This run uses the IHP SG13G2 PDK with a modified .lib file. The gates' delay, capacitance and power values were changed, so the results differ from those of the original IHP SG13G2. The other PDK files (.lef, .gds, wire RC) are unchanged.

==> config.mk <==
export PLATFORM = ihp-sg13g2
export DESIGN_NAME = axi_txn_budget_tracker
export DESIGN_NICKNAME = d
export VERILOG_FILES = /design/src/rtl/axi_txn_budget_tracker.sv
export SDC_FILE = /design/constraint.sdc
export NUM_CORES = 1
export LEC_CHECK = 0
export BUFFER_PORTS_ARGS = -buffer_cell sg13g2_buf_2
export CORE_ASPECT_RATIO = 0.75
export CORE_MARGIN = 24
export CORE_UTILIZATION = 45
export CTS_CLUSTER_DIAMETER = 200
export DETAILED_ROUTE_END_ITERATION = 7
export HOLD_SLACK_MARGIN = 0.02
export LIB_FILES = /design/modified/sg13g2_stdcell_typ_1p20V_25C.lib
export PLACE_DENSITY = 0.73
export REMOVE_ABC_BUFFERS = 1
export SLEW_MARGIN = 20
export SYNTH_ARGS = -nofsm -noshare
export SYNTH_HDL_FRONTEND = slang
export SYNTH_SLANG_ARGS = --single-unit
==> constraint.sdc <==
create_clock -name clk_i -period 8.9 [get_ports clk_i]
set_input_delay 1.78 -clock clk_i [delete_from_list [all_inputs] [get_ports clk_i]]
set_output_delay 1.78 -clock clk_i [all_outputs]
set_load 0.01 [all_outputs]
==> src/rtl/axi_txn_budget_tracker.sv <==
// axi_txn_budget_tracker: per-ID outstanding-transaction budget monitor.
// Each ID owns a small ring of down-counting budget slots. A timeout,
// unexpected response or overflow trips the FSM, which holds irq/reset
// request until clr_i. Optional build macro: TXN_TRACKER_STALL_ON_FULL_EN
// (back-pressure a full ID via stall_o instead of reporting overflow).

// One ID's ring of budget slots plus its local error detection.
module axi_txn_budget_id_q #(
  parameter int TxnsPerId = 2,
  parameter int CntWidth  = 8,
  parameter int OccW      = 2
) (
  input  logic                clk_i,
  input  logic                rst_i,
  input  logic                flush_i,
  input  logic                tick_i,
  input  logic                enq_i,
  input  logic                rsp_hs_i,
  input  logic                rsp_last_i,
  input  logic [CntWidth-1:0] budget_i,
  output logic [OccW-1:0]     occ_o,
  output logic                stall_o,
  output logic                timeout_o,
  output logic                unexp_o,
  output logic                ovf_o
);
  localparam int PtrW = (TxnsPerId > 1) ? $clog2(TxnsPerId) : 1;

  logic [PtrW-1:0]                    head_q, tail_q;
  logic [OccW-1:0]                    occ_q;
  logic [TxnsPerId-1:0]               vld_q;
  logic [TxnsPerId-1:0][CntWidth-1:0] cnt_q;
  logic                               full, deq, blocked, do_enq;
  logic [CntWidth-1:0]                load_val;

  function automatic logic [PtrW-1:0] ptr_inc(input logic [PtrW-1:0] p);
    return (p == PtrW'(TxnsPerId - 1)) ? '0 : p + PtrW'(1);
  endfunction

  assign occ_o   = occ_q;
  assign full    = (occ_q == OccW'(TxnsPerId));
  // Only the last beat retires a transaction; any beat on an empty ID is bogus.
  assign deq     = rsp_hs_i & rsp_last_i & (occ_q != '0);
  assign unexp_o = rsp_hs_i & (occ_q == '0);
  // A same-cycle dequeue frees the head slot, so the ID is not full for it.
  assign blocked = enq_i & full & ~deq;
  assign do_enq  = enq_i & ~blocked;
  // The load cycle's tick counts, so budget B reaches zero B cycles later.
  assign load_val = (tick_i && budget_i != '0) ? budget_i - CntWidth'(1) : budget_i;

`ifdef TXN_TRACKER_STALL_ON_FULL_EN
  assign stall_o = full & ~deq;
  assign ovf_o   = 1'b0;
`else
  assign stall_o = 1'b0;
  assign ovf_o   = blocked;
`endif

  // Expired slot that is not being retired this very cycle.
  always_comb begin
    timeout_o = 1'b0;
    for (int i = 0; i < TxnsPerId; i++)
      if (vld_q[i] && cnt_q[i] == '0 && !(deq && head_q == PtrW'(i))) timeout_o = 1'b1;
  end

  // Slot counters, valid bits, pointers and occupancy.
  always_ff @(posedge clk_i or posedge rst_i) begin
    if (rst_i) begin
      head_q <= '0;
      tail_q <= '0;
      occ_q  <= '0;
      vld_q  <= '0;
      cnt_q  <= '0;
    end else if (flush_i) begin
      head_q <= '0;
      tail_q <= '0;
      occ_q  <= '0;
      vld_q  <= '0;
    end else begin
      for (int i = 0; i < TxnsPerId; i++)
        if (tick_i && vld_q[i] && cnt_q[i] != '0) cnt_q[i] <= cnt_q[i] - CntWidth'(1);
      if (deq) begin
        vld_q[head_q] <= 1'b0;
        head_q        <= ptr_inc(head_q);
      end
      // Enqueue last: on a full ring head==tail and the new entry must win.
      if (do_enq) begin
        vld_q[tail_q] <= 1'b1;
        cnt_q[tail_q] <= load_val;
        tail_q        <= ptr_inc(tail_q);
      end
      if (do_enq && !deq)      occ_q <= occ_q + OccW'(1);
      else if (!do_enq && deq) occ_q <= occ_q - OccW'(1);
    end
  end
endmodule

module axi_txn_budget_tracker #(
  parameter int IdWidth      = 2,
  parameter int TxnsPerId    = 2,
  parameter int CntWidth     = 8,
  parameter int PrescalerDiv = 1
) (
  input  logic                                     clk_i,
  input  logic                                     rst_i,
  input  logic                                     en_i,
  input  logic                                     req_valid_i,
  input  logic                                     req_ready_i,
  input  logic [IdWidth-1:0]                       req_id_i,
  input  logic                                     rsp_valid_i,
  input  logic                                     rsp_ready_i,
  input  logic [IdWidth-1:0]                       rsp_id_i,
  input  logic                                     rsp_last_i,
  input  logic [CntWidth-1:0]                      budget_i,
  input  logic                                     clr_i,
  output logic                                     stall_o,
  output logic                                     irq_o,
  output logic                                     rst_req_o,
  output logic [1:0]                               err_kind_o,
  output logic [IdWidth-1:0]                       err_id_o,
  output logic [IdWidth+$clog2(TxnsPerId+1)-1:0]   outstanding_o
);
  localparam int NumIds = 1 << IdWidth;
  localparam int OccW   = $clog2(TxnsPerId + 1);
  localparam int OutW   = IdWidth + OccW;
  localparam int PreW   = (PrescalerDiv > 1) ? $clog2(PrescalerDiv) : 1;

  typedef enum logic [1:0] {S_RUN, S_TRIP, S_FLUSH} state_e;
  state_e state_q, state_d;

  logic                         run, flush, tick, req_hs, rsp_hs;
  logic [PreW-1:0]              presc_q;
  logic [NumIds-1:0][OccW-1:0]  occ;
  logic [NumIds-1:0]            stall_id, timeout, unexp, ovf;
  logic [1:0]                   kind_d;
  logic [IdWidth-1:0]           id_d;

  assign run    = (state_q == S_RUN);
  assign flush  = (state_q == S_FLUSH);
  assign req_hs = req_valid_i & req_ready_i & en_i & run;
  assign rsp_hs = rsp_valid_i & rsp_ready_i & run;
  assign tick   = en_i & run & (presc_q == PreW'(PrescalerDiv - 1));

  // Prescaler: free-runs while enabled, restarts on flush.
  always_ff @(posedge clk_i or posedge rst_i) begin
    if (rst_i)      presc_q <= '0;
    else if (flush) presc_q <= '0;
    else if (en_i)  presc_q <= (presc_q == PreW'(PrescalerDiv - 1)) ? '0 : presc_q + PreW'(1);
  end

  for (genvar g = 0; g < NumIds; g++) begin : g_id
    axi_txn_budget_id_q #(
      .TxnsPerId (TxnsPerId),
      .CntWidth  (CntWidth),
      .OccW      (OccW)
    ) u_q (
      .clk_i      (clk_i),
      .rst_i      (rst_i),
      .flush_i    (flush),
      .tick_i     (tick),
      .enq_i      (req_hs & (req_id_i == IdWidth'(g))),
      .rsp_hs_i   (rsp_hs & (rsp_id_i == IdWidth'(g))),
      .rsp_last_i (rsp_last_i),
      .budget_i   (budget_i),
      .occ_o      (occ[g]),
      .stall_o    (stall_id[g]),
      .timeout_o  (timeout[g]),
      .unexp_o    (unexp[g]),
      .ovf_o      (ovf[g])
    );
  end

  assign stall_o = req_valid_i & stall_id[req_id_i];

  // Error arbitration: later loops override earlier ones, descending index
  // lets the lowest ID win inside each kind.
  always_comb begin
    kind_d = 2'b00;
    id_d   = '0;
    for (int i = NumIds - 1; i >= 0; i--)
      if (timeout[i]) begin kind_d = 2'b01; id_d = IdWidth'(i); end
    for (int i = NumIds - 1; i >= 0; i--)
      if (unexp[i])   begin kind_d = 2'b10; id_d = IdWidth'(i); end
    for (int i = NumIds - 1; i >= 0; i--)
      if (ovf[i])     begin kind_d = 2'b11; id_d = IdWidth'(i); end
  end

  // FSM state register.
  always_ff @(posedge clk_i or posedge rst_i) begin
    if (rst_i) state_q <= S_RUN;
    else       state_q <= state_d;
  end

  // FSM next state: trip on any error, wait for clear, flush for one cycle.
  always_comb begin
    state_d = state_q;
    case (state_q)
      S_RUN:   if (kind_d != 2'b00) state_d = S_TRIP;
      S_TRIP:  if (clr_i) state_d = S_FLUSH;
      S_FLUSH: state_d = S_RUN;
      default: state_d = S_RUN;
    endcase
  end

  // Latch the first error seen in RUN; drop it as the flush completes.
  always_ff @(posedge clk_i or posedge rst_i) begin
    if (rst_i) begin
      err_kind_o <= 2'b00;
      err_id_o   <= '0;
    end else if (run && kind_d != 2'b00) begin
      err_kind_o <= kind_d;
      err_id_o   <= id_d;
    end else if (flush) begin
      err_kind_o <= 2'b00;
      err_id_o   <= '0;
    end
  end

  assign irq_o     = ~run;
  assign rst_req_o = (state_q == S_TRIP);

  // Total tracked transactions across all IDs.
  always_comb begin
    outstanding_o = '0;
    for (int i = 0; i < NumIds; i++) outstanding_o = outstanding_o + OutW'(occ[i]);
  end
endmodule

==> ihp-sg13g2_excerpts/config.mk <==
# From ihp-sg13g2/config.mk (excerpt)
# A value set with ?= is a default, which the design's own settings replace.
export DONT_USE_CELLS += \
sg13g2_lgcp_1 \
sg13g2_sighold \
sg13g2_slgcp_1 \
sg13g2_dfrbp_2
export IO_PLACER_V ?= Metal2
export IO_PLACER_H ?= Metal3
export CORE_MARGIN ?= 17.5
export PLACE_DENSITY ?= 0.65
export MIN_ROUTING_LAYER    ?= Metal2
export MAX_ROUTING_LAYER    ?= Metal5
==> ihp-sg13g2_excerpts/tech.lef <==
# From ihp-sg13g2/lef/sg13g2_tech.lef (excerpt)
LAYER Metal2
  TYPE ROUTING ;
  DIRECTION VERTICAL ;
  PITCH 0.48 ;
  WIDTH 0.20 ;
END Metal2
LAYER Metal3
  TYPE ROUTING ;
  DIRECTION HORIZONTAL ;
  PITCH 0.42 ;
  WIDTH 0.20 ;
END Metal3
LAYER Metal4
  TYPE ROUTING ;
  DIRECTION VERTICAL ;
  PITCH 0.48 ;
  WIDTH 0.20 ;
END Metal4
LAYER Metal5
  TYPE ROUTING ;
  DIRECTION HORIZONTAL ;
  PITCH 0.42 ;
  WIDTH 0.20 ;
END Metal5
# From ihp-sg13g2/lef/sg13g2_stdcell.lef (excerpt)
SITE CoreSite
  CLASS CORE ;
  SIZE 0.48 BY 3.78 ;
END CoreSite
==> ihp-sg13g2_excerpts/setRC.tcl <==
# From ihp-sg13g2/setRC.tcl (excerpt)
# kohm/um and pF/um, for estimates until the routed wires are extracted.
set_layer_rc -layer Metal2 -resistance 2.53519E-03 -capacitance 1.69121E-04
set_layer_rc -layer Metal3 -resistance 1.54329E-03 -capacitance 1.82832E-04
set_layer_rc -layer Metal4 -resistance 6.31424E-04 -capacitance 1.66454E-04
set_layer_rc -layer Metal5 -resistance 6.84051E-04 -capacitance 8.57431E-05
set_wire_rc -signal -resistance 2.07259E-03 -capacitance 1.73072E-04
set_wire_rc -clock -resistance 2.48603E-03 -capacitance 1.44812E-04
==> ihp-sg13g2_excerpts/modified/cells.lib <==
/* modified .lib (not the original values) */
/* An excerpt, not the whole library; the values are the modified ones that the flow read. It holds,
   for a selection of cell families, the type with the most instances after synthesis (run 1). Some
   cells of the worst setup path after synthesis (run 1) are included. Some of that path's arcs have
   their delay table, with only the index points near the path's slews and loads. Of an arc's
   conditions, only those that set its delay on the path are kept. Further tables are examples, with
   their first few index points only. Everything else is left out. */
/* /design/modified/sg13g2_stdcell_typ_1p20V_25C.lib (modified) */
library (sg13g2_stdcell_typ_1p20V_25C) {
  delay_model : table_lookup;
  capacitive_load_unit (1,pf);
  leakage_power_unit : "1pW";
  time_unit : "1ns";
  voltage_unit : "1V";
  nom_voltage : 1.2;
  power_lut_template (POWER_7x7ds1) {
    variable_1 : input_transition_time;
    variable_2 : total_output_net_capacitance;
  }
  lu_table_template (TIMING_DELAY_7x7ds1) {
    variable_1 : input_net_transition;
    variable_2 : total_output_net_capacitance;
  }
  power_lut_template (passive_POWER_7x1ds1) {
    variable_1 : input_transition_time;
  }
  cell (sg13g2_a21o_2) {
    area : 14.5152;
    pin (X) {
      direction : "output";
      function : "((A1*A2)+B1)";
      timing () {
        related_pin : "A2";
        timing_sense : positive_unate;
        timing_type : combinational;
        when : "!B1";
        cell_rise (TIMING_DELAY_7x7ds1) {
          index_1 ("0.174, 0.3294");
          index_2 ("0.001, 0.0468, 0.078");
          values ( \
            "0.22608, 0.345885, 0.412805", \
            "0.284566, 0.409273, 0.475792" \
          );
        }
      }
    }
    pin (A1) {
      direction : "input";
      capacitance : 0.00266683;
      rise_capacitance : 0.00263547;
      fall_capacitance : 0.0026982;
    }
    pin (A2) {
      direction : "input";
      capacitance : 0.00266099;
      rise_capacitance : 0.00268589;
      fall_capacitance : 0.00263609;
    }
    pin (B1) {
      direction : "input";
      capacitance : 0.00252865;
      rise_capacitance : 0.00257165;
      fall_capacitance : 0.00248565;
    }
  }
  cell (sg13g2_a21oi_1) {
    area : 9.072;
    cell_leakage_power : 66.3967;
    pin (Y) {
      direction : "output";
      function : "!((A1*A2)+B1)";
    }
    pin (A1) {
      direction : "input";
      capacitance : 0.00277281;
      rise_capacitance : 0.00274705;
      fall_capacitance : 0.00279857;
    }
    pin (A2) {
      direction : "input";
      capacitance : 0.00280553;
      rise_capacitance : 0.00284815;
      fall_capacitance : 0.00276291;
    }
    pin (B1) {
      direction : "input";
      capacitance : 0.00264803;
      rise_capacitance : 0.0027129;
      fall_capacitance : 0.00258317;
    }
  }
  cell (sg13g2_and2_1) {
    area : 9.072;
    cell_leakage_power : 88.0704;
    pin (X) {
      direction : "output";
      function : "(A*B)";
    }
    pin (A) {
      direction : "input";
      capacitance : 0.00254256;
      rise_capacitance : 0.00254437;
      fall_capacitance : 0.00254074;
    }
    pin (B) {
      direction : "input";
      capacitance : 0.00253612;
      rise_capacitance : 0.0025895;
      fall_capacitance : 0.00248274;
    }
  }
  cell (sg13g2_and3_1) {
    area : 12.7008;
    pin (X) {
      direction : "output";
      function : "(A*B*C)";
      timing () {
        related_pin : "B";
        timing_sense : positive_unate;
        timing_type : combinational;
        cell_rise (TIMING_DELAY_7x7ds1) {
          index_1 ("0.3294, 0.6408");
          index_2 ("0.001, 0.0234");
          values ( \
            "0.30777, 0.441362", \
            "0.387531, 0.532767" \
          );
        }
      }
    }
    pin (A) {
      direction : "input";
      capacitance : 0.00253572;
      rise_capacitance : 0.0025286;
      fall_capacitance : 0.00254283;
    }
    pin (B) {
      direction : "input";
      capacitance : 0.00251441;
      rise_capacitance : 0.00255653;
      fall_capacitance : 0.00247229;
    }
    pin (C) {
      direction : "input";
      capacitance : 0.00252248;
      rise_capacitance : 0.00257661;
      fall_capacitance : 0.00246835;
    }
  }
  cell (sg13g2_buf_1) {
    area : 7.2576;
    cell_leakage_power : 43.0236;
    pin (X) {
      direction : "output";
      function : "A";
    }
    pin (A) {
      direction : "input";
      capacitance : 0.00176544;
      rise_capacitance : 0.00178833;
      fall_capacitance : 0.00174256;
    }
  }
  cell (sg13g2_buf_2) {
    area : 9.072;
    pin (X) {
      direction : "output";
      function : "A";
      timing () {
        related_pin : "A";
        timing_sense : positive_unate;
        timing_type : combinational;
        cell_fall (TIMING_DELAY_7x7ds1) {
          index_1 ("0.0186, 0.0966");
          index_2 ("0.001, 0.0468");
          values ( \
            "0.100729, 0.202237", \
            "0.160592, 0.264246" \
          );
        }
      }
    }
    pin (A) {
      direction : "input";
      capacitance : 0.00204302;
      rise_capacitance : 0.00207714;
      fall_capacitance : 0.00200891;
    }
  }
  cell (sg13g2_buf_8) {
    area : 23.5872;
    pin (X) {
      direction : "output";
      function : "A";
      timing () {
        related_pin : "A";
        timing_sense : positive_unate;
        timing_type : combinational;
        cell_rise (TIMING_DELAY_7x7ds1) {
          index_1 ("0.0186, 0.0966, 0.174");
          index_2 ("0.001, 0.1872");
          values ( \
            "0.0921862, 0.212373", \
            "0.15457, 0.276697", \
            "0.195155, 0.320522" \
          );
        }
      }
    }
    pin (A) {
      direction : "input";
      capacitance : 0.00668131;
      rise_capacitance : 0.0067929;
      fall_capacitance : 0.00656972;
    }
  }
  cell (sg13g2_dfrbpq_1) {
    area : 48.9888;
    cell_leakage_power : 183.786;
    pin (Q) {
      direction : "output";
      function : "IQ";
      timing () {
        related_pin : "CLK";
        timing_sense : non_unate;
        timing_type : rising_edge;
        cell_rise (TIMING_DELAY_7x7ds1) {
          index_1 ("0.0186, 0.0966");
          index_2 ("0.001, 0.0234");
          values ( \
            "0.26573, 0.376645", \
            "0.329601, 0.441493" \
          );
        }
      }
    }
    pin (CLK) {
      direction : "input";
      capacitance : 0.00213265;
      rise_capacitance : 0.0022864;
      fall_capacitance : 0.00195328;
      internal_power () {
        rise_power (passive_POWER_7x1ds1) {
          index_1 ("0.0186, 0.0966");
          values ( \
            "0.00972118, 0.00938124" \
          );
        }
      }
    }
    pin (D) {
      direction : "input";
      capacitance : 0.00109311;
      rise_capacitance : 0.00108534;
      fall_capacitance : 0.00110088;
    }
    pin (RESET_B) {
      direction : "input";
      capacitance : 0.00391673;
      rise_capacitance : 0.00392437;
      fall_capacitance : 0.00391035;
    }
    ff (IQ,IQN) {
      clear : "RESET_B'";
      clocked_on : "CLK";
      next_state : "D";
    }
  }
  cell (sg13g2_inv_1) {
    area : 5.4432;
    cell_leakage_power : 22.6812;
    pin (Y) {
      direction : "output";
      function : "!(A)";
      timing () {
        related_pin : "A";
        timing_sense : negative_unate;
        timing_type : combinational;
        cell_rise (TIMING_DELAY_7x7ds1) {
          index_1 ("0.0186, 0.0966");
          index_2 ("0.001, 0.0234");
          values ( \
            "0.0207703, 0.0857459", \
            "0.0402317, 0.128653" \
          );
        }
      }
    }
    pin (A) {
      direction : "input";
      capacitance : 0.00275275;
      rise_capacitance : 0.00280243;
      fall_capacitance : 0.00270308;
    }
  }
  cell (sg13g2_mux2_1) {
    area : 18.144;
    cell_leakage_power : 91.1454;
    pin (X) {
      direction : "output";
      function : "(!S*A0)+(S*A1)";
      timing () {
        related_pin : "A0";
        timing_sense : positive_unate;
        timing_type : combinational;
        cell_rise (TIMING_DELAY_7x7ds1) {
          index_1 ("0.0186, 0.0966, 0.174");
          index_2 ("0.001, 0.0234, 0.039");
          values ( \
            "0.120532, 0.228273, 0.295996", \
            "0.174713, 0.282962, 0.350832", \
            "0.211583, 0.321194, 0.389282" \
          );
        }
      }
    }
    pin (A0) {
      direction : "input";
      capacitance : 0.00194638;
      rise_capacitance : 0.00197611;
      fall_capacitance : 0.00191666;
    }
    pin (A1) {
      direction : "input";
      capacitance : 0.00201923;
      rise_capacitance : 0.00204883;
      fall_capacitance : 0.00198962;
    }
    pin (S) {
      direction : "input";
      capacitance : 0.00353522;
      rise_capacitance : 0.00356761;
      fall_capacitance : 0.00350282;
    }
  }
  cell (sg13g2_nand2_1) {
    area : 7.2576;
    cell_leakage_power : 28.436;
    pin (Y) {
      direction : "output";
      function : "!(A*B)";
    }
    pin (A) {
      direction : "input";
      capacitance : 0.00202015;
      rise_capacitance : 0.00204935;
      fall_capacitance : 0.00199095;
    }
    pin (B) {
      direction : "input";
      capacitance : 0.00208468;
      rise_capacitance : 0.00216722;
      fall_capacitance : 0.00200214;
    }
  }
  cell (sg13g2_nand2b_1) {
    area : 9.072;
    pin (Y) {
      direction : "output";
      function : "!(!A_N*B)";
      timing () {
        related_pin : "A_N";
        timing_sense : positive_unate;
        timing_type : combinational;
        cell_fall (TIMING_DELAY_7x7ds1) {
          index_1 ("0.0186, 0.0966");
          index_2 ("0.001, 0.0234, 0.039");
          values ( \
            "0.0801924, 0.203118, 0.285139", \
            "0.121418, 0.245103, 0.327322" \
          );
        }
      }
    }
    pin (A_N) {
      direction : "input";
      capacitance : 0.00156953;
      rise_capacitance : 0.00159047;
      fall_capacitance : 0.00154858;
    }
    pin (B) {
      direction : "input";
      capacitance : 0.00211776;
      rise_capacitance : 0.0022006;
      fall_capacitance : 0.00203493;
    }
  }
  cell (sg13g2_nor2_1) {
    area : 7.2576;
    cell_leakage_power : 40.6325;
    pin (Y) {
      direction : "output";
      function : "!(A+B)";
      internal_power () {
        related_pin : "B";
        rise_power (POWER_7x7ds1) {
          index_1 ("0.0186, 0.0966");
          index_2 ("0.001, 0.0234, 0.039");
          values ( \
            "0.00169615, 0.0020134, 0.00201531", \
            "0.00163281, 0.00182107, 0.00184804" \
          );
        }
      }
    }
    pin (A) {
      direction : "input";
      capacitance : 0.00240214;
      rise_capacitance : 0.00237962;
      fall_capacitance : 0.00242465;
    }
    pin (B) {
      direction : "input";
      capacitance : 0.00230606;
      rise_capacitance : 0.00236429;
      fall_capacitance : 0.00224782;
    }
  }
  cell (sg13g2_nor4_2) {
    area : 21.7728;
    pin (Y) {
      direction : "output";
      function : "!(A+B+C+D)";
      timing () {
        related_pin : "D";
        timing_sense : negative_unate;
        timing_type : combinational;
        cell_rise (TIMING_DELAY_7x7ds1) {
          index_1 ("0.0186, 0.0966, 0.174");
          index_2 ("0.001, 0.0468, 0.078");
          values ( \
            "0.105852, 0.577854, 0.891863", \
            "0.147113, 0.621403, 0.936625", \
            "0.177497, 0.667821, 0.982738" \
          );
        }
      }
    }
    pin (A) {
      direction : "input";
      capacitance : 0.00454952;
      rise_capacitance : 0.00449696;
      fall_capacitance : 0.00460207;
    }
    pin (B) {
      direction : "input";
      capacitance : 0.00451656;
      rise_capacitance : 0.00450285;
      fall_capacitance : 0.00453026;
    }
    pin (C) {
      direction : "input";
      capacitance : 0.00448093;
      rise_capacitance : 0.00450312;
      fall_capacitance : 0.00445874;
    }
    pin (D) {
      direction : "input";
      capacitance : 0.00437184;
      rise_capacitance : 0.00451776;
      fall_capacitance : 0.00422592;
    }
  }
  cell (sg13g2_o21ai_1) {
    area : 9.072;
    cell_leakage_power : 53.1888;
    pin (Y) {
      direction : "output";
      function : "!((A1+A2)*B1)";
      timing () {
        related_pin : "A1";
        timing_sense : negative_unate;
        timing_type : combinational;
        cell_rise (TIMING_DELAY_7x7ds1) {
          index_1 ("0.0186, 0.0966");
          index_2 ("0.001, 0.0234, 0.039");
          values ( \
            "0.110288, 0.368985, 0.546124", \
            "0.157325, 0.422453, 0.600059" \
          );
        }
      }
      internal_power () {
        related_pin : "B1";
        rise_power (POWER_7x7ds1) {
          index_1 ("0.0186, 0.0966, 0.174");
          index_2 ("0.001, 0.0234, 0.039");
          values ( \
            "0.00222672, 0.00290197, 0.00289195", \
            "0.00202507, 0.00259164, 0.00264287", \
            "0.00222003, 0.00240144, 0.00258072" \
          );
        }
      }
    }
    pin (A1) {
      direction : "input";
      capacitance : 0.00306811;
      rise_capacitance : 0.0031524;
      fall_capacitance : 0.00298382;
    }
    pin (A2) {
      direction : "input";
      capacitance : 0.00303995;
      rise_capacitance : 0.00321006;
      fall_capacitance : 0.00286983;
    }
    pin (B1) {
      direction : "input";
      capacitance : 0.00292076;
      rise_capacitance : 0.00300265;
      fall_capacitance : 0.00283887;
    }
  }
  cell (sg13g2_or4_1) {
    area : 14.5152;
    cell_leakage_power : 50.8847;
    pin (X) {
      direction : "output";
      function : "(A+B+C+D)";
      timing () {
        related_pin : "A";
        timing_sense : positive_unate;
        timing_type : combinational;
        cell_rise (TIMING_DELAY_7x7ds1) {
          index_1 ("0.0186, 0.0966");
          index_2 ("0.001, 0.0234");
          values ( \
            "0.078358, 0.159142", \
            "0.128331, 0.208937" \
          );
        }
      }
    }
    pin (A) {
      direction : "input";
      capacitance : 0.00207028;
      rise_capacitance : 0.00208082;
      fall_capacitance : 0.00205974;
    }
    pin (B) {
      direction : "input";
      capacitance : 0.00199772;
      rise_capacitance : 0.0020258;
      fall_capacitance : 0.00196965;
    }
    pin (C) {
      direction : "input";
      capacitance : 0.00197151;
      rise_capacitance : 0.0020123;
      fall_capacitance : 0.00193074;
    }
    pin (D) {
      direction : "input";
      capacitance : 0.00190583;
      rise_capacitance : 0.00198926;
      fall_capacitance : 0.00182241;
    }
  }
  cell (sg13g2_tielo) {
    area : 7.2576;
    cell_leakage_power : 35.8658;
    pin (L_LO) {
      direction : "output";
      function : "0";
    }
  }
  cell (sg13g2_xnor2_1) {
    area : 14.5152;
    cell_leakage_power : 136.337;
    pin (Y) {
      direction : "output";
      function : "!(A^B)";
      timing () {
        related_pin : "A";
        timing_sense : non_unate;
        timing_type : combinational;
        cell_rise (TIMING_DELAY_7x7ds1) {
          index_1 ("0.0186, 0.0966");
          index_2 ("0.001, 0.0234, 0.039");
          values ( \
            "0.0495005, 0.169638, 0.251476", \
            "0.0745634, 0.198911, 0.28108" \
          );
        }
      }
    }
    pin (A) {
      direction : "input";
      capacitance : 0.00494718;
      rise_capacitance : 0.00497638;
      fall_capacitance : 0.00491797;
    }
    pin (B) {
      direction : "input";
      capacitance : 0.00447771;
      rise_capacitance : 0.00449646;
      fall_capacitance : 0.00445897;
    }
  }
}
(results with the modified .lib)
== Use of the excerpt's cells after synthesis (run 1) ==
Cells by type
  dfrbpq_1: number 94, area of all instances 4604.9 sq um
  nor2_1: number 83, area of all instances 602.4 sq um
  nand2_1: number 70, area of all instances 508.0 sq um
  o21ai_1: number 66, area of all instances 598.8 sq um
  a21oi_1: number 61, area of all instances 553.4 sq um
  buf_1: number 40, area of all instances 290.3 sq um
  xnor2_1: number 38, area of all instances 551.6 sq um
  nand2b_1: number 30, area of all instances 272.2 sq um
  and2_1: number 17, area of all instances 154.2 sq um
  inv_1: number 15, area of all instances 81.6 sq um
  mux2_1: number 7, area of all instances 127.0 sq um
  buf_8: number 6, area of all instances 141.5 sq um
  or4_1: number 6, area of all instances 87.1 sq um
  nor4_2: number 5, area of all instances 108.9 sq um
  and3_1: number 4, area of all instances 50.8 sq um
  a21o_2: number 1, area of all instances 14.5 sq um
  buf_2: number 1, area of all instances 9.1 sq um
  tielo: number 1, area of all instances 7.3 sq um
  types not in the excerpt (17): number 175, area of all instances 1930.4 sq um
  all cells: number 720, area of all instances 10694.0 sq um

== Slew, load and delay along the worst setup path after synthesis (run 1) ==
OpenSTA, ideal clock, no wires.
Start of the path
  path kind: input to register
  input arrival: 1.7800 ns
Arc by arc
  buf_2: timing arc A to X, transitions fall to fall, input transition 0.0000 ns, load 0.0235 pF, arc delay 0.1361 ns, output arrival 1.9161 ns
  nand2b_1: timing arc A_N to Y, transitions fall to fall, input transition 0.0790 ns, load 0.0042 pF, arc delay 0.1299 ns, output arrival 2.0460 ns
  nor4_2: timing arc D to Y, transitions fall to rise, input transition 0.0530 ns, load 0.0217 pF, arc delay 0.3380 ns, output arrival 2.3841 ns
  and3_1: timing arc B to X, transitions rise to rise, input transition 0.4103 ns, load 0.0068 pF, arc delay 0.3638 ns, output arrival 2.7479 ns
  buf_8: timing arc A to X, transitions rise to rise, input transition 0.0911 ns, load 0.0119 pF, arc delay 0.1573 ns, output arrival 2.9052 ns
  a22oi_1: timing arc B1 to Y, transitions rise to fall, input transition 0.0380 ns, load 0.0042 pF, arc delay 0.0899 ns, output arrival 2.9951 ns
  nor4_2: timing arc D to Y, transitions fall to rise, input transition 0.0945 ns, load 0.0055 pF, arc delay 0.1929 ns, output arrival 3.1880 ns
  a21o_2: timing arc A2 to X, transitions rise to rise, input transition 0.2013 ns, load 0.0068 pF, arc delay 0.2516 ns, output arrival 3.4396 ns
  buf_8: timing arc A to X, transitions rise to rise, input transition 0.0547 ns, load 0.0145 pF, arc delay 0.1298 ns, output arrival 3.5694 ns
  and3_1: timing arc C to X, transitions rise to rise, input transition 0.0372 ns, load 0.0025 pF, arc delay 0.1896 ns, output arrival 3.7590 ns
  a21o_1: timing arc B1 to X, transitions rise to rise, input transition 0.0529 ns, load 0.0011 pF, arc delay 0.1029 ns, output arrival 3.8618 ns
End of the path
  data arrival time: 3.8618 ns
  required time: 8.6948 ns
  setup slack: 4.8330 ns

(results with the modified .lib)
==> reports/results.ini, run 1 <==
[run_status]
status=finished, violations left
violations=max-fanout violations

[floorplanning]
nWellTaps=0
io_pins=32
fp.dieW_um=226
dieArea_um2=41000
die_h_um=182
rows=34
start_util=0.469
core-area_um2=22800

[logic_synthesis]
ys_seq_area_frac=0.431
syn_area_per_cell_um2=14.9
synthCells=720
synth_comb_area_leader=simple AND/OR/NAND/NOR gates
synth_cell_type_count=35
netlist_area_um2=10700
synthXorXnorAreaFrac=0.0760
yosys-mux-area-fraction=0.0119
synth-simple-area-share=0.287
ys_ff_latch=94
yosysWarningCount=1
synth-compound-area-share=0.131

[timing]
slew_headroom=0.718
finalCritPeriodShare=0.556
drv_fanout=1
fin_crit_ns=4.95
drv_slew=0
worst_pin_slew_ns=0.706
setup_tns_ns=0
fmax_mhz=202
setup_viol=0
skew_ns=0.00423
hold_viol=0
rsz0062_at_grt=no

[placement]
dp.cells=740
port_buffers=30
gp_congestion=0.497
postPlaceCellArea_um2=10700
dp_hpwl_um=15800

[detailed_routing]
drtIter0Drc=383
routed_wl_um=20700
drc=0
dr.pass1.iters=4
post_drt_wl_per_cell_um=27.3
ant_nets=0
viasPerCell=6.67
dr_total_vias=5062

[setup_path]
cp.arrival_ns=3.17
crit_path_start=g_id[1].u_q.occ_o[0]
rrSetupSlack_ns=5.24
r2r_end=err_id_o[1]
crit_required_ns=7.12
worstPathMaxFanout=8
rr_worst_depth=9
reg2reg_from=state_q[0]
critPathKind=reg -> out
setup.worst_path.start_class=flop
cp-endpoint=outstanding_o[2]
crit_path_end_kind=output pin

[global_routing]
grt_pass1_vias=5067
grt_max_degree=17
grt-ovfl-total=0
grt.total_usage=0.0683
grt_pass1_wl_um=33000
antenna_found_initial=0

[finish]
design_area_um2=11500
n_antenna_cell=0
nets=780
final_cell_mix=94 x dfrbpq_1, 83 x nor2_1, 70 x nand2_1
final_common_cell=dfrbpq_1
nFillCells=1326
multiInputGateArea_um2=5410
layout-drive-gt1-share=0.0804
seq_area_um2=4600
finalNonFillerCells=759
syn2layout_area_growth_pct=7.50

[cts]
path_clk_slew_ns=0.05
cts_resized=0
htree_num_levels=4
cts_buffers=17
cts_tree=built
cts_setup_buffers=0
clockBufferDepth=2
cts_hold_buf=0
cts-root-buf=buf_8
clock-sinks=94
clock_latency_ns=0.47

[run]
cap_violations=0

[pwr]
power_density_nw_per_um2=142
peakVddDrop_v=0.00208
power_leakage_nw=446

[min_path]
worst_hold_path_type=reg -> reg

[synth_stat cells, drive strengths merged]
| library cell | number | area share |
|---|---|---|
| tielo | 1 | 0.00068 |
| nand4 | 10 | 0.010 |
| or4 | 6 | 0.0081 |
| dfrbpq | 94 | 0.43 |
| inv | 16 | 0.0093 |
| o21ai | 66 | 0.056 |
| nor2 | 84 | 0.057 |
| a21oi | 61 | 0.052 |
| and2 | 17 | 0.014 |
| a221oi | 6 | 0.0081 |
| a22oi | 3 | 0.0030 |
| nor2b | 19 | 0.016 |
| a21o | 10 | 0.012 |
| or3 | 2 | 0.0024 |
| nand3 | 22 | 0.019 |
| nand3b | 7 | 0.0083 |
| buf | 56 | 0.053 |
| or2 | 3 | 0.0025 |
| xor2 | 18 | 0.024 |
| and3 | 4 | 0.0048 |
| xnor2 | 38 | 0.052 |
| nand2b | 30 | 0.025 |
| nor3 | 44 | 0.039 |
| nand2 | 70 | 0.048 |
| mux2 | 7 | 0.012 |
| nor4 | 26 | 0.032 |
[through the flow]
stage	total power, mW	hold WS (ns)	worst slack (ns)	utilization
after global placement	1.12	0.471	4.40	0.470
after floorplan	1.02	0.445	4.66	-
final	1.63	0.516	3.95	0.504
after detailed placement	1.14	0.479	4.27	0.470
after global routing	1.71	0.539	3.66	0.504
after CTS	1.63	0.513	3.99	0.504
[final cells by class]
class,count,share of cell area
multi-input cells,553,0.471
clock buffers,19,0.0668
flip-flops and latches,94,0.401
repair buffers,76,0.0527
inverters,16,0.00868
tie cells,1,0.000631
[power breakdown]
group	switching [mW]	internal (mW)	total [mW]
clock network	0.108	0.376	0.485
registers	0.0844	0.702	0.787
logic	0.178	0.178	0.356
[how the worst min path moves through the flow]
stage | cells after the start | end | from | slack [ns]
after detailed placement | 2 | err_kind_o[1] | err_kind_o[1] | 0.48
final | 2 | g_id[3].u_q.cnt_q[15] | g_id[3].u_q.cnt_q[15] | 0.52
after CTS | 2 | g_id[3].u_q.cnt_q[15] | g_id[3].u_q.cnt_q[15] | 0.51
after global routing | 2 | g_id[3].u_q.cnt_q[15] | g_id[3].u_q.cnt_q[15] | 0.54
after global placement | 2 | g_id[2].u_q.cnt_q[15] | g_id[2].u_q.cnt_q[15] | 0.47
after floorplan | 2 | g_id[2].u_q.cnt_q[15] | g_id[2].u_q.cnt_q[15] | 0.44
[worst max-delay path: stages, from the launching register on]
cell and delay, ns:
dfrbpq_1 0.35, buf_1 0.30, nor2_1 0.19, nor2_1 0.34, and3_1 0.37, o21ai_1 0.18
o21ai_1 0.31, a21oi_1 0.22, nand3_1 0.11, a221oi_1 0.12, buf_2 0.20
[layer usage]
metal,wire (um),vias to the layer above,track usage
Metal3,9740,127,0.116
Metal5,8,-,0
Metal4,498,5,0.000318
Metal1,-,2603,-
Metal2,10500,2327,0.161
[cell families after synthesis]
group,after synthesis
other,1
xor gates and xnor gates,56
and+or+nand+nor,344
muxes,7
buffers and inverters,72
DFF,94
AOI/OAI and AO/OA,146
[sequential cells by signal, summed over array words and instances (netlist names)]
name and cells:
err_id_o 2, err_kind_o 2, g_id.u_q.cnt_q 64, g_id.u_q.head_q 4, g_id.u_q.occ_o 8, g_id.u_q.tail_q 4
g_id.u_q.vld_q 8, state_q 2
(Power assumes the default switching activity.)
==> inputs of run 2 (changes only) <==
==> constraint.sdc (replaced) <==
create_clock -name clk_i -period 4.8 [get_ports clk_i]
set_input_delay 0.96 -clock clk_i [delete_from_list [all_inputs] [get_ports clk_i]]
set_output_delay 0.96 -clock clk_i [all_outputs]
set_load 0.01 [all_outputs]
(results with the modified .lib)
==> run 2 against run 1 <==
  * The run still ends with max-fanout violations unresolved
  * Final area hardly changed
  * Sequential power increased by 86%
  * First-iteration DRC count is 29% lower
  * Via count grew 1.4%
  * Core utilization barely moved
  * Worst hold slack worse by 0.025 ns
  * Setup slack got worse by 3.4 ns
  * Cell count grew 0.13%
  * Clock power is 84% higher
  * Largest cell class unchanged
==> reports/results.ini, run 2 (same netlist as run 1, synthesis figures left out) <==
[run_status]
status=finished, violations left
violations=max-fanout violations

[min_path]
hold_depth=2
worst_hold_path_type=reg -> reg

[pwr]
intPower_mw=2.33
p_comb_frac=0.220
power.switching_mw=0.682
switching_share=0.226
total_power_mw=3.01
peakVddDrop_v=0.00704
power_density_nw_per_um2=262
clkPwrFrac=0.297
power_leakage_nw=449
seqPwrFrac=0.483

[run]
cap_violations=0

[global_routing]
grt_pass1_wl_um=33400
antenna_found_initial=0
grt-ovfl-total=0
grt_pass1_vias=5131
grt_max_degree=17
grt.total_usage=0.0687

[detailed_routing]
routed_wl_um=20500
post_drt_wl_per_cell_um=27.0
metal2_length_um=10400
metal3_wirelength_um=9530
viasPerCell=6.76
drtIter0Drc=273
dr_total_vias=5134
routed.top_layer=Metal5
ant_nets=0
dr.pass1.iters=4
drc=0
wl_metal4_um=551

[setup_path]
crit_buf_inv=2
cp_slowest_cell=nor2_1
crit_path_end_kind=output pin
rrSetupSlack_ns=1.16
rr_worst_depth=9
setup.worst_path.start_class=flop
crit_cells=10
worstPathMaxFanout=8
cp.arrival_ns=3.28
cp_slowest_stage_delay_ns=0.38
crit_required_ns=3.84
critPathKind=reg -> out
path_delay_family=simple AND/OR/NAND/NOR gates
crit_chain=buf_1 > nor2_1 > nor2_1 > and3_1 > o21ai_1 > o21ai_1 > a21oi_1 > nand3_1 > a221oi_1 > buf_2

[cts]
htree_num_levels=4
cts-root-buf=buf_8
cts_resized=0
path_clk_slew_ns=0.05
cts_tree=built
clockBufferDepth=2
cts_buffers=17
clock_latency_ns=0.47
cts_setup_buffers=0
cts_hold_buf=0
clock-sinks=94

[floorplanning]
dieArea_um2=41000
core-area_um2=22800
fp.dieW_um=226
nWellTaps=0
start_util=0.469
die_h_um=182
io_pins=32
rows=34

[finish]
final_common_cell=dfrbpq_1
fin_util=0.504
syn2layout_area_growth_pct=7.57
layout-drive-gt1-share=0.0803
largest_register_ffs=64
n_antenna_cell=0
final_cell_mix=94 x dfrbpq_1, 83 x nor2_1, 70 x nand2_1
top_register=g_id.u_q.cnt_q
nets=781

[timing]
hold_viol=0
drv_fanout=1
finalCritPeriodShare=0.884
fin_crit_ns=4.24
setup_viol=0
setup_tns_ns=0
skew_ns=0.00979
slew_headroom=0.711
fmax_mhz=236
drv_slew=0
worst_pin_slew_ns=0.725
rsz0062_at_grt=no

[placement]
dp_hpwl_um=16000
gp_congestion=0.494
port_buffers=30

[run 2: changes by cell type in the layout (fill, tap and decap cells not counted), sizes merged]
cell	change
buf	+1
[run 2: layout make-up]
type	instances	area [um^2]
fillers	1309	11300
multi-input cells	553	5410
flip-flops and latches	94	4600
clock buffers	19	767
repair buffers	77	613
inverters	16	99.8
tie cells	1	7.26
[run 2: per-stage QoR]
step	setup WS (ns)	instances	area, um^2	hold slack (ns)
3_3_place_gp	1.12	741	10700	0.467
3_5_place_dp	1.02	741	10700	0.449
4_1_cts	0.605	760	11500	0.503
6_report	0.558	760	11500	0.491
2_1_floorplan	1.38	664	10100	0.445
5_1_grt	0.187	760	11500	0.531
[run 2: final timing paths]
path | endpoint | from
worst max register to register | err_id_o[1] | state_q[0]
max in group asynchronous | g_id[1].u_q.cnt_q[9] | rst_i
min in group asynchronous | g_id[1].u_q.cnt_q[2] | rst_i
worst min-delay path | err_kind_o[1] | err_kind_o[1]
worst max-delay path | outstanding_o[2] | g_id[1].u_q.occ_o[0]
worst min register to register | err_kind_o[1] | err_kind_o[1]
[run 2: worst reg2reg max path, stage by stage, from the launching register on]
cell      delay [ns]
dfrbpq_1        0.43
nor2_2          0.32
buf_1           0.38
nand4_1         0.47
nor4_1          0.63
nor4_2          0.27
nor2b_2         0.26
a21o_2          0.29
nor3_1          0.18
a21o_1          0.22
[run 2: power by group through the flow]
stage / registers [mW] / logic [mW] / clock network, mW
after global routing: 1.49 / 0.747 / 0.936
after CTS: 1.45 / 0.662 / 0.906
final: 1.46 / 0.663 / 0.894
after global placement: 1.45 / 0.626 / 0
after detailed placement: 1.47 / 0.654 / 0
after floorplan: 1.43 / 0.452 / 0
[run 2: per-layer routing]
layer,vias to the layer above,track usage
Metal1,2601,-
Metal2,2394,0.163
Metal3,135,0.116
Metal4,4,0.000106
Metal5,-,0
==> inputs of run 3 (changes only) <==
--- a/config.mk
+++ b/config.mk
@@ -13,7 +13,7 @@
 export DETAILED_ROUTE_END_ITERATION = 7
 export HOLD_SLACK_MARGIN = 0.02
 export LIB_FILES = /design/modified/sg13g2_stdcell_typ_1p20V_25C.lib
-export PLACE_DENSITY = 0.73
+export PLACE_DENSITY = 0.65
 export REMOVE_ABC_BUFFERS = 1
 export SLEW_MARGIN = 20
 export SYNTH_ARGS = -nofsm -noshare
(results with the modified .lib)
==> run 3 against run 2 <==
  * The flow still finishes with violations (max-fanout violations)
  * First-iteration DRC count rose by 23%
  * Sequential share of layout area fell by 0.076 points
  * Clock power barely moved
  * Power barely moved
  * Via count fell by 1.4%
  * Die area did not move
  * Clock-buffer cell count did not move
  * Global-route usage fell by 0.077 points
  * Clock skew rose by 0.0012 ns
  * Wire length fell by 0.36%
  * Final area rose by 0.19%
  * Largest cell class unchanged
  * Highest routed layer unchanged
==> reports/results.ini, run 3 (same netlist as run 1, synthesis figures left out) <==
[placement]
gp_congestion=0.487
postPlaceCellArea_um2=10800
port_buffers=30
dp_hpwl_um=16100
dp.cells=744
dp_slack_ns=0.768

[pwr]
switching_share=0.226
p_comb_frac=0.219
power_density_nw_per_um2=261
seqPwrFrac=0.484
peakVddDrop_v=0.00437
total_power_mw=3.01
intPower_mw=2.33
power_leakage_nw=445
power.switching_mw=0.679
clkPwrFrac=0.297

[global_routing]
grt-ovfl-total=0
antenna_found_initial=0
grt_pass1_wl_um=32800
grt_pass1_vias=5116
grt_max_degree=17
grt.total_usage=0.0679

[timing]
skew_ns=0.0110
setup_viol=0
slew_headroom=0.696
finalCritPeriodShare=0.849
hold_viol=0
drv_fanout=1
drv_slew=0
whs_ns=0.493
fmax_mhz=245
setup_tns_ns=0
setup_slack_ns=0.724
fin_crit_ns=4.08
rsz0062_at_grt=no
worst_pin_slew_ns=0.763

[detailed_routing]
dr.pass1.iters=5
ant_nets=0
routed_wl_um=20400
post_drt_wl_per_cell_um=26.8
drc=0
drtIter0Drc=337
dr_total_vias=5060
viasPerCell=6.63

[cts]
clock_latency_ns=0.48
cts-root-buf=buf_8
cts_buffers=17
cts_resized=0
clock-sinks=94
cts_setup_buffers=0
htree_num_levels=4
cts_hold_buf=0
path_clk_slew_ns=0.05
cts_tree=built
clockBufferDepth=2

[setup_path]
crit_buf_inv=2
setup.worst_path.start_class=flop
cp.arrival_ns=3.12
cp_slowest_cell=and3_1
critPathKind=reg -> out
cp_slowest_stage_delay_ns=0.39
crit_chain=buf_1 > a21oi_1 > nor2_1 > and3_1 > o21ai_1 > o21ai_1 > a21oi_1 > nand3_1 > a221oi_1 > buf_2
worstPathMaxFanout=6
crit_required_ns=3.84
crit_path_end_kind=output pin
path_delay_family=compound AO/OA/AOI/OAI gates

[floorplanning]
nWellTaps=0
dieArea_um2=41000
start_util=0.469
fp.dieW_um=226
die_h_um=182
core-area_um2=22800
io_pins=32
rows=34

[finish]
final_common_cell=dfrbpq_1
design_area_um2=11500
layout-drive-gt1-share=0.0799
top_register=g_id.u_q.cnt_q
n_antenna_cell=0
nets=784
largest_register_ffs=64
nFillCells=1320
final_cell_mix=94 x dfrbpq_1, 83 x nor2_1, 70 x nand2_1
finalNonFillerCells=763
fin_util=0.505
syn2layout_area_growth_pct=7.77

[run]
cap_violations=0

[run_status]
status=finished, violations left
violations=max-fanout violations

[min_path]
worst_hold_path_type=reg -> reg

## run 3: path summary, 6_finish.rpt
check                                              to  slack, ns  cells past startpoint            startpoint
min in group asynchronous       g_id[3].u_q.cnt_q[11]       0.90                      2                 rst_i
worst min-delay path                    err_kind_o[1]       0.49                      2         err_kind_o[1]
worst min register to register          err_kind_o[1]       0.49                      2         err_kind_o[1]
worst max-delay path                 outstanding_o[2]       0.72                     10  g_id[0].u_q.occ_o[0]
max in group asynchronous               err_kind_o[0]       2.57                      6                 rst_i
worst max register to register            err_id_o[1]       1.16                      9            state_q[0]
## run 3: final cells by class
class                           count  area, um^2  area share
Clock buffer                       19         767      0.0666
Multi-Input combinational cell    553        5410       0.469
Sequential cell                    94        4600       0.400
Inverter                           16        99.8     0.00866
Tie cell                            1        7.26    0.000630
Timing Repair Buffer               80         635      0.0551
## run 3: tightest hold or removal path, delay by kind of cell (launching register included)
| kind | cells | cell delay, ns |
|---|---|---|
| flops | 1 | 0.32 |
| simple gates | 2 | 0.12 |
## run 3: layer usage
| metal | GRT usage | vias up | wire length, um |
|---|---|---|---|
| Metal1 | - | 2620 | - |
| Metal2 | 0.154 | 2309 | 10000 |
| Metal3 | 0.120 | 124 | 9810 |
| Metal4 | 0.00106 | 7 | 591 |
| Metal5 | 0 | - | 45 |
## run 3: power by group through the flow
stage	registers (mW)	logic (mW)	clock network, mW
4_1_cts	1.45	0.656	0.904
3_3_place_gp	1.46	0.630	0
5_1_grt	1.48	0.740	0.938
2_1_floorplan	1.43	0.452	0
3_5_place_dp	1.47	0.649	0
6_report	1.46	0.659	0.895
